`src/rtl/count_sequencer.sv`:
```
// Up/down count sequencer with pause, stop and autoreload.
// Limit and direction are captured at start; terminal count is flagged combinationally.
module count_sequencer (
    input  logic       clk,
    input  logic       rst,
    input  logic       start,
    input  logic       stop,
    input  logic       pause,
    input  logic       dir,
    input  logic [3:0] limit,
    input  logic       autoreload,
    output logic [3:0] cnt,
    output logic       busy,
    output logic       tc,
    output logic       done
);

    localparam logic [1:0] S_IDLE  = 2'd0;
    localparam logic [1:0] S_RUN   = 2'd1;
    localparam logic [1:0] S_PAUSE = 2'd2;
    localparam logic [1:0] S_DONE  = 2'd3;

    logic [1:0] r_state;
    logic [3:0] r_cnt;
    logic [3:0] r_limit;
    logic       r_dir;

    logic [3:0] w_term;
    logic [3:0] w_reload;
    logic [3:0] w_load;
    logic [3:0] w_step;
    logic       w_tc;

    // Up-count ends at the captured limit, down-count ends at zero.
    assign w_term   = r_dir ? 4'd0 : r_limit;
    assign w_reload = r_dir ? r_limit : 4'd0;
    assign w_load   = dir ? limit : 4'd0;
    assign w_step   = r_dir ? (r_cnt - 4'd1) : (r_cnt + 4'd1);

    assign w_tc = rst && (r_state == S_RUN) && (r_cnt == w_term)
                  && !stop && !pause;

    assign cnt  = r_cnt;
    assign tc   = w_tc;
    assign busy = (r_state == S_RUN) || (r_state == S_PAUSE);
    assign done = (r_state == S_DONE);

    always_ff @(posedge clk) begin
        if (!rst) begin
            r_state <= S_IDLE;
            r_cnt   <= 4'd0;
            r_dir   <= 1'b0;
            r_limit <= 4'd0;
        end else if (stop) begin
            r_state <= S_IDLE;
        end else begin
            case (r_state)
                S_IDLE, S_DONE: begin
                    if (start) begin
                        r_state <= S_RUN;
                        r_dir   <= dir;
                        r_limit <= limit;
                        r_cnt   <= w_load;
                    end else begin
                        r_state <= S_IDLE;
                    end
                end
                S_RUN: begin
                    if (pause) begin
                        r_state <= S_PAUSE;
                    end else if (w_tc) begin
                        if (autoreload) begin
                            r_cnt <= w_reload;
                        end else begin
                            r_state <= S_DONE;
                        end
                    end else begin
                        r_cnt <= w_step;
                    end
                end
                S_PAUSE: begin
                    // Leaving pause costs one edge; counting resumes after.
                    if (!pause) begin
                        r_state <= S_RUN;
                    end
                end
                default: begin
                    r_state <= S_IDLE;
                end
            endcase
        end
    end

endmodule

```
`config.mk`:
```
export PLATFORM = ihp-sg13g2
export DESIGN_NAME = count_sequencer
export DESIGN_NICKNAME = d
export VERILOG_FILES = /design/src/rtl/count_sequencer.sv
export SDC_FILE = /design/constraint.sdc
export NUM_CORES = 1
export LEC_CHECK = 0
export ABC_CLOCK_PERIOD_IN_PS = 3300
export BUFFER_PORTS_ARGS = -buffer_cell sg13g2_buf_2
export CORE_MARGIN = 20
export CORE_UTILIZATION = 30
export DETAILED_ROUTE_END_ITERATION = 12
export GPL_TIMING_DRIVEN = 0
export MAX_ROUTING_LAYER = Metal4
export SLEW_MARGIN = 20
export SYNTH_ARGS = -nofsm -noshare
export SYNTH_HDL_FRONTEND = slang
export SYNTH_SLANG_ARGS = --single-unit
```
`constraint.sdc`:
```
create_clock -name clk -period 3.3 [get_ports clk]
set_input_delay 0.33 -clock clk [delete_from_list [all_inputs] [get_ports clk]]
set_output_delay 0.33 -clock clk [all_outputs]
set_load 0.02 [all_outputs]
```
==> results of run 1 <==
layout by cell type (no fill, tap or decap), drive strengths merged:
| cell type | netlist | layout |
|---|---|---|
| tiehi | 1 | 11 |
| a21oi | 11 | 11 |
| nand2b | 12 | 12 |
| dfrbpq | 11 | 11 |
| o21ai | 4 | 4 |
| or3 | 2 | 2 |
| nor4 | 1 | 1 |
| nor2 | 5 | 5 |
| a22oi | 1 | 1 |
| nand3b | 1 | 1 |
| nor3 | 1 | 1 |
| nor2b | 6 | 6 |
| a221oi | 4 | 4 |
| nand4 | 1 | 1 |
| buf | 3 | 26 |
| a21o | 1 | 1 |
| inv | 6 | 7 |
| mux2 | 4 | 4 |
| or2 | 1 | 1 |
| xor2 | 2 | 2 |
| xnor2 | 5 | 5 |
| nand3 | 5 | 5 |
| and3 | 1 | 1 |
| nand2 | 12 | 12 |
| and2 | 3 | 3 |
where the power goes:
group          switching [mW]  internal [mW]
sequential            0.00571          0.189
combinational          0.0255         0.0224
clock                  0.0309         0.0344
flip-flops by register name, summed over array words and instances, names as in the netlist:
register and flops:
cnt 4, r_dir 1, r_limit 4, r_state 2
area by class of cell:
| type | instances | area, um^2 | area share (%) |
|---|---|---|---|
| Multi-Input combinational cell | 83 | 869.1 | 48.68 |
| Sequential cell | 11 | 538.9 | 30.18 |
| Inverter | 6 | 32.66 | 1.829 |
| Buffer | 3 | 39.92 | 2.236 |
| Timing Repair Buffer | 20 | 176.0 | 9.858 |
| Tie cell | 11 | 79.83 | 4.472 |
| Clock buffer | 3 | 43.55 | 2.439 |
| Clock inverter | 1 | 5.443 | 0.3049 |
kinds of logic after synthesis:
| logic type | Yosys count |
|---|---|
| AO/OA/AOI/OAI | 21 |
| multiplexers | 4 |
| XOR/XNOR | 7 |
| flip-flops | 11 |
| other | 1 |
| buffers and inverters | 9 |
| AND/OR/NAND/NOR | 51 |
worst max-delay path by stage:
| stage | from | slack, ns | to |
|---|---|---|---|
| 5_1_grt | r_dir | 1.50 | tc |
| 3_3_place_gp | stop | 1.76 | tc |
| 4_1_cts | r_dir | 1.63 | tc |
| 2_1_floorplan | stop | 1.89 | cnt[3] |
| 3_5_place_dp | stop | 1.74 | tc |
| 6_report | r_dir | 1.63 | tc |
stage by stage:
step           cells  area (um^2)  hold WS, ns
2_1_floorplan    114         1560       0.2918
3_3_place_gp     131         1715       0.3162
3_5_place_dp     134         1736       0.3209
4_1_cts          138         1785       0.3236
5_1_grt          138         1785       0.3289
6_report         138         1785       0.3289
routing by layer:
| metal | GRT usage [%] | wire length, um |
|---|---|---|
| Metal3 | 5.825 | 1276 |
| Metal5 | - | 0 |
| Metal2 | 10.02 | 1810 |
| Metal4 | 0 | 8 |
worst max-delay path, stage by stage (launching register included):
cell,delay [ns]
dfrbpq_1,0.19
buf_1,0.09
buf_1,0.14
nand2b_1,0.11
o21ai_1,0.06
nand4_1,0.23
nor2_2,0.20
buf_2,0.15
cells in the mapped netlist, types with 2 or more instances:
cell type / n
a21oi_1: 11
a221oi_1: 4
and2_1: 2
dfrbpq_1: 11
inv_1: 6
mux2_1: 4
nand2_1: 12
nand2b_1: 10
nand2b_2: 2
nand3_1: 5
nor2_1: 4
nor2b_1: 6
o21ai_1: 4
or3_1: 2
xnor2_1: 5
xor2_1: 2
==> flow_summary.yaml, run 1 <==
sta:
  setup_tns_ns: 0
  finalCritPeriodShare_pct: 50.60
  worst_pin_slew_ns: 0.2819
  setup_viol: 0
  fmax_mhz: 598.8
  finalHoldViolations: 0
  fin_ws_ns: 1.630
  rsz0062_at_grt: "no"
  drv_slew: 0
  drv_fanout: 0
  finClkSkew_ns: 0.0005258
  slew_headroom_pct: 88.76
  period_needed_ns: 1.670
placement:
  place_congestion: 0.6001
  dp_slack_ns: 1.738
  dp_hpwl_mm: 2.523
  io_buffers: 17
floorplanning:
  io_pins: 18
  rows: 17
  core_area_mm2: 0.004503
  dieArea_mm2: 0.01219
  tapCellCount: 0
  die_w_um: 110.4
  start_util_pct: 33.04
  die_y_um: 110.4
yosys:
  ys_seq_area_share_pct: 36.22
  synth_seq_cells: 11
  synth_top_area_cell: "dfrbpq_1"
  synthFlopType: "dfrbpq_1"
  synth_cell_type_count: 30
  synthesis.area_mm2: 0.001488
  avgSynthCellArea_um2: 14.31
  synth_area_leaders: "dfrbpq_1, a21oi_1, nand2b_1"
  synth_compound_area_share_pct: 14.63
  synth_top_area_share_pct: 36.22
  synth_comb_area_leader: "simple AND/OR/NAND/NOR gates"
  synth_warnings: 1
  synthSimpleGateAreaFrac_pct: 32.07
  muxShareOfSynthArea_pct: 4.878
  synth_xor_xnor_area_share_pct: 6.829
  synthCells: 104
setup_path:
  r2r_end: "cnt[3]"
  worstSetupPathType: "register to output port"
  rrSetupSlack_ns: 1.81
  critPathRequiredTime_ns: 2.97
  critPathArrivalTime_ns: 1.34
  r2r.worst_path.cells: 8
  cp_max_fo: 8
  r2r_start: "r_dir"
  worst_setup_path_start_kind: "register"
  cp-end-kind: "output port"
worst_hold_path:
  worstHoldStart: "rst"
  whs_endpoint: "r_state[1]"
  hp-class: "input port to register"
  hold-path-cell-count: 3
clocking:
  cts_buffers: 3
  cts_buffer_depth: 2
  ctsResizeCount: 0
  postCtsHoldBufs: 0
  clk-insertion-delay-late_ns: 0.17
  cts_root_buf: "buf_4"
  cts_tree: "built"
  clk_pin_slew_ns: 0.04
  h-tree-depth: 1
  cts_setup_buffers: 0
  clock_sinks: 11
power_and_ir_drop:
  leakagePower_nw: 171.5
  peakVddDrop_mv: 1.629
  p_per_area_mw_per_mm2: 172.3
  power_uw: 307.7
route:
  dr.pass1.iters: 4
  drc: 0
  wl_per_cell_um: 22.43
  drt_iter0_drc: 47
  vias_per_cell: 5.449
  routed_wirelength_mm: 3.095
  final_antenna_net_count: 0
  vias: 752
layout:
  areaGrowthSynthToFinish_pct: 20.00
  antennaDiodeCount: 0
  drive_gt1_share_pct: 19.57
  fillers: 312
  nets: 150
  utilization_pct: 39.65
global_route:
  overflow: 0
  grt_max_degree: 9
  grtUsageTotal_pct: 5.335
  first_global_vias: 847
  grt_antenna_before_repair: 0
  grt_pass1_wl_mm: 5.054
outcome:
  status: "completed"
job:
  drv_cap: 0
No activity file was read; power rests on OpenSTA's default activity.
==> run 2, diff against run 1 <==
Settings changed: ABC_CLOCK_PERIOD_IN_PS 3300 to 1400.
Clock period 3.3 ns to 1.4 ns, I/O delays scaled along.
==> run 2 against run 1 <==
Compared with the run above:
- first-iteration DRC count shrank 26%
- clock power grew 140%
- clock-buffer cell count is the same
- via count grew 8.9%
- register-to-register slack lost 1.8 ns
- routed wire length grew 4.4%
- sequential power grew 140%
- cell count grew 6.5%
- clock skew is essentially flat
- critical path type is now register to register
- highest routed layer unchanged
==> flow_summary.yaml, run 2 (synthesis gave the netlist of run 1 again) <==
route:
  wl_metal3_mm: 1.307
  final_antenna_net_count: 0
  vias_per_cell: 5.571
  routed_wirelength_mm: 3.231
  wl_metal2_mm: 1.832
  wl_metal4_um: 91
  dr.pass1.iters: 4
  vias: 819
  drt_iter0_drc: 35
  drc: 0
  wl_per_cell_um: 21.98
layout:
  areaGrowthSynthToFinish_pct: 27.32
  nets: 159
  final_cell_mix: "buf_2, nand2_1, a21oi_1, tiehi"
  multi_input_area_um2: 869.1
  antennaDiodeCount: 0
  drive_gt1_share_pct: 21.77
  instances_no_fill: 147
  fillers: 302
  final_common_cell: "buf_2"
  ff_latch_area_um2: 542.5
floorplanning:
  io_pins: 18
  core_area_mm2: 0.004503
  start_util_pct: 33.04
  dieArea_mm2: 0.01219
  tapCellCount: 0
  rows: 17
  die_y_um: 110.4
  die_w_um: 110.4
setup_path:
  crit_end: "cnt[3]"
  cp-end-kind: "register"
  cp_top_family: "simple AND/OR/NAND/NOR gates"
  critPathArrivalTime_ns: 1.40
  cp_max_fo: 4
  path_cells: "buf_8, nand2b_2, nor4_2, nand4_1, buf_2, nor2_2, mux2_1, a221oi_1"
  r2r_start: "r_state[1]"
  worstSetupPathType: "register to register"
  r2r.worst_path.cells: 8
  critPathRequiredTime_ns: 1.43
  crit_cells: 8
  rrSetupSlack_ns: 0.03
  crit_buf_inv: 2
  r2r_end: "cnt[3]"
  slowest_stage: "mux2_1"
  crit_start: "r_state[1]"
  critical-path-max-stage-delay_ns: 0.20
  worst_setup_path_start_kind: "register"
global_route:
  grt_max_degree: 9
  first_global_vias: 852
  grt_antenna_before_repair: 0
  grt_pass1_wl_mm: 5.104
  grtUsageTotal_pct: 5.370
  overflow: 0
placement:
  place_inst: 134
  dp_slack_ns: -0.06587
  io_buffers: 17
  dp_hpwl_mm: 2.523
  place_congestion: 0.6001
worst_hold_path:
  hp-class: "input port to register"
sta:
  period_needed_ns: 1.368
  drv_slew: 0
  finalHoldViolations: 0
  drv_fanout: 0
  fmax_mhz: 730.7
  slew_headroom_pct: 88.88
  finalCritPeriodShare_pct: 97.75
  worst_pin_slew_ns: 0.2789
  setup_viol: 0
  rsz0062_at_grt: "yes"
  fin_ws_ns: 0.03151
  finClkSkew_ns: 0.0003439
  setup_tns_ns: 0
  whs_ns: 0.1392
clocking:
  postCtsHoldBufs: 0
  cts_root_buf: "buf_4"
  cts_buffer_depth: 2
  cts_tree: "built"
  clk-insertion-delay-late_ns: 0.17
  h-tree-depth: 1
  cts_buffers: 3
  clk_pin_slew_ns: 0.05
  clock_sinks: 11
power_and_ir_drop:
  leakagePower_nw: 167.4
  peakVddDrop_mv: 4.795
  power_uw: 735.4
  p_per_area_mw_per_mm2: 388.2
outcome:
  status: "completed"
job:
  drv_cap: 0
run 2: worst min-delay path by stage:
| stage | startpoint | end | slack, ns | cells past startpoint |
|---|---|---|---|---|
| after floorplan | rst | r_state[1] | 0.23 | 2 |
| after global placement | r_limit[1] | r_limit[1] | 0.32 | 2 |
| after detailed placement | limit[2] | r_limit[2] | 0.32 | 3 |
| after CTS | rst | r_state[1] | 0.13 | 3 |
| after global routing | rst | r_state[0] | 0.14 | 3 |
| final | limit[2] | r_limit[2] | 0.14 | 3 |
run 2: repair_timing:
| item | CTS | global route |
|---|---|---|
| setup buffers | 1 | 8 |
| setup endpoints to repair | 5 | 5 |
| resized for setup | 1 | 7 |
| pin swaps | 2 | 4 |
run 2: report_power, final:
part	switching [mW]	total [mW]	internal, mW
Sequential	0.0132	0.459	0.446
Combinational	0.0626	0.122	0.0590
Clock	0.0738	0.155	0.0811
run 2: per-layer routing:
metal	vias up	global-route usage, %	part of all wire [%]
Metal1	436	-	-
Metal4	0	0	2.8
Metal2	367	10.21	57
Metal3	16	5.766	40
Metal5	-	-	0
run 2: layout make-up:
cell class                 count  share of cell area (%)
multi-input combinational     83                   45.88
sequential                    11                   28.64
timing repair buffer          29                   14.46
tie                           11                   4.215
buffer                         3                   2.490
clock buffer                   3                   2.299
inverter                       6                   1.724
clock inverter                 1                  0.2874
run 2: stage by stage:
stage          instance area [um^2]  util, %
6_report                       1894    42.06
5_1_grt                        1894    42.06
4_1_cts                        1796    39.89
3_5_place_dp                   1736    38.56
3_3_place_gp                   1715    38.07
2_1_floorplan                  1560        -
run 2: worst register-to-register path, stage by stage, from the launching register on:
cell      delay (ns)
dfrbpq_1        0.19
buf_8           0.08
nand2b_2        0.11
nor4_2          0.14
nand4_1         0.14
buf_2           0.12
nor2_2          0.15
mux2_1          0.20
a221oi_1        0.12
==> run 3, diff against run 2 <==
Settings changed: GPL_TIMING_DRIVEN 0 to 1, RECOVER_POWER set to 50.
==> run 3 against run 2 <==
Compared with the run above:
- cell count is 4.1% lower
- critical path type unchanged
- sequential cell count stayed put
- critical endpoint is now cnt[0]
- non-clock buffer count is 6 lower
- design area is 5.8% lower
- first-iteration DRC count is 49% higher
==> flow_summary.yaml, run 3 (synthesis gave the netlist of run 1 again) <==
route:
  vias_per_cell: 5.489
  wl_metal4_um: 83
  wl_per_cell_um: 20.35
  vias: 774
  drt_iter0_drc: 52
  drc: 0
  wl_metal3_mm: 1.240
  final_antenna_net_count: 0
  dr.pass1.iters: 4
  wl_metal2_mm: 1.547
  routed_wirelength_mm: 2.870
power_and_ir_drop:
  peakVddDrop_mv: 2.358
  p_per_area_mw_per_mm2: 403.5
  leakagePower_nw: 173.1
clocking:
  clk_pin_slew_ns: 0.05
  clock_sinks: 11
  postCtsHoldBufs: 0
  cts_buffers: 3
  cts_buffer_depth: 2
  clk-insertion-delay-late_ns: 0.17
  cts_tree: "built"
  cts_root_buf: "buf_4"
  h-tree-depth: 1
outcome:
  status: "completed"
sta:
  drv_fanout: 0
  setup_tns_ns: 0
  fmax_mhz: 769.4
  slew_headroom_pct: 88.54
  finalHoldViolations: 0
  finalCritPeriodShare_pct: 92.84
  rsz0062_at_grt: "no"
  finClkSkew_ns: 0.004637
  period_needed_ns: 1.300
  setup_viol: 0
  drv_slew: 0
  worst_pin_slew_ns: 0.2874
global_route:
  grt_antenna_before_repair: 0
  overflow: 0
  first_global_vias: 773
  grt_max_degree: 9
  grtUsageTotal_pct: 4.723
  grt_pass1_wl_mm: 4.636
layout:
  utilization_pct: 39.61
  drive_gt1_share_pct: 15.60
  areaGrowthSynthToFinish_pct: 19.88
  final_cell_mix: "buf_2, nand2_1, buf_1"
  nets: 153
  antennaDiodeCount: 0
  stdcell_area_mm2: 0.001784
  final_common_cell: "buf_2"
placement:
  postPlaceCellArea_mm2: 0.001727
  dp_hpwl_mm: 2.341
  place_congestion: 0.6019
  io_buffers: 17
floorplanning:
  rows: 17
  die_w_um: 110.4
  start_util_pct: 33.04
  dieArea_mm2: 0.01219
  core_area_mm2: 0.004503
  tapCellCount: 0
  io_pins: 18
  die_y_um: 110.4
setup_path:
  cp_max_fo: 7
  critPathRequiredTime_ns: 1.42
  rrSetupSlack_ns: 0.10
  cp-end-kind: "register"
  worstSetupPathType: "register to register"
  critPathArrivalTime_ns: 1.32
  worst_setup_path_start_kind: "register"
job:
  drv_cap: 0
worst_hold_path:
  hp-class: "input port to register"
==> run 3: cell types whose count changed in the layout (fill, tap and decap cells not counted), sizes merged <==
cell / previous run / this run
buf: 35 / 29
==> run 3: what timing repair did <==
action | CTS | global route
setup buffers | 0 | 2
setup endpoints to repair | 0 | 5
gates resized for setup | 0 | 1
==> run 3: path summary, 6_finish.rpt <==
check                           startpoint          to  cells after the start
worst max-delay path                 r_dir      cnt[0]                      7
worst min-delay path                   rst  r_state[1]                      3
worst max register to register       r_dir      cnt[0]                      7
worst min register to register  r_limit[1]  r_limit[1]                      2
==> run 3: stage by stage <==
stage | setup WS (ns) | cells | hold slack [ns] | total power, mW
finish | 0.1002 | 141 | 0.1417 | 0.7196
global route | 0.004253 | 141 | 0.1377 | 0.7462
CTS | 0.04970 | 139 | 0.1342 | 0.7240
detailed placement | 0.04857 | 135 | 0.3101 | 0.5748
global placement | 0.08939 | 135 | 0.3088 | 0.5729
floorplan | 0.05902 | 114 | 0.2327 | 0.5361
==> run 3: where the power goes <==
part | switching, mW | total (mW) | internal, mW
Sequential | 0.0110 | 0.456 | 0.445
Combinational | 0.0616 | 0.114 | 0.0522
Clock | 0.0690 | 0.150 | 0.0809
Total | 0.142 | 0.720 | 0.578
==> run 3: cell type report <==
class / instances / area [um^2]
Fill cell: 303 / 2720
Multi-Input combinational cell: 83 / 869.1
Sequential cell: 11 / 538.9
Timing Repair Buffer: 26 / 214.1
Tie cell: 11 / 79.83
Clock buffer: 3 / 43.55
Inverter: 6 / 32.66
Clock inverter: 1 / 5.443
==> run 3: worst max-delay path, stage by stage, from the launching register on <==
cell and delay [ns]:
dfrbpq_1 0.23, nor2b_1 0.09, xnor2_1 0.13, nand4_1 0.14, buf_2 0.12, nor2_2 0.11, mux2_1 0.19, a221oi_1 0.14
==> run 3: routing by layer <==
metal	part of all wire, %	GRT usage, %	vias up
Metal2	54	8.877	326
Metal1	-	-	426
Metal4	2.9	0	0
Metal5	0	-	-
Metal3	43	5.149	22
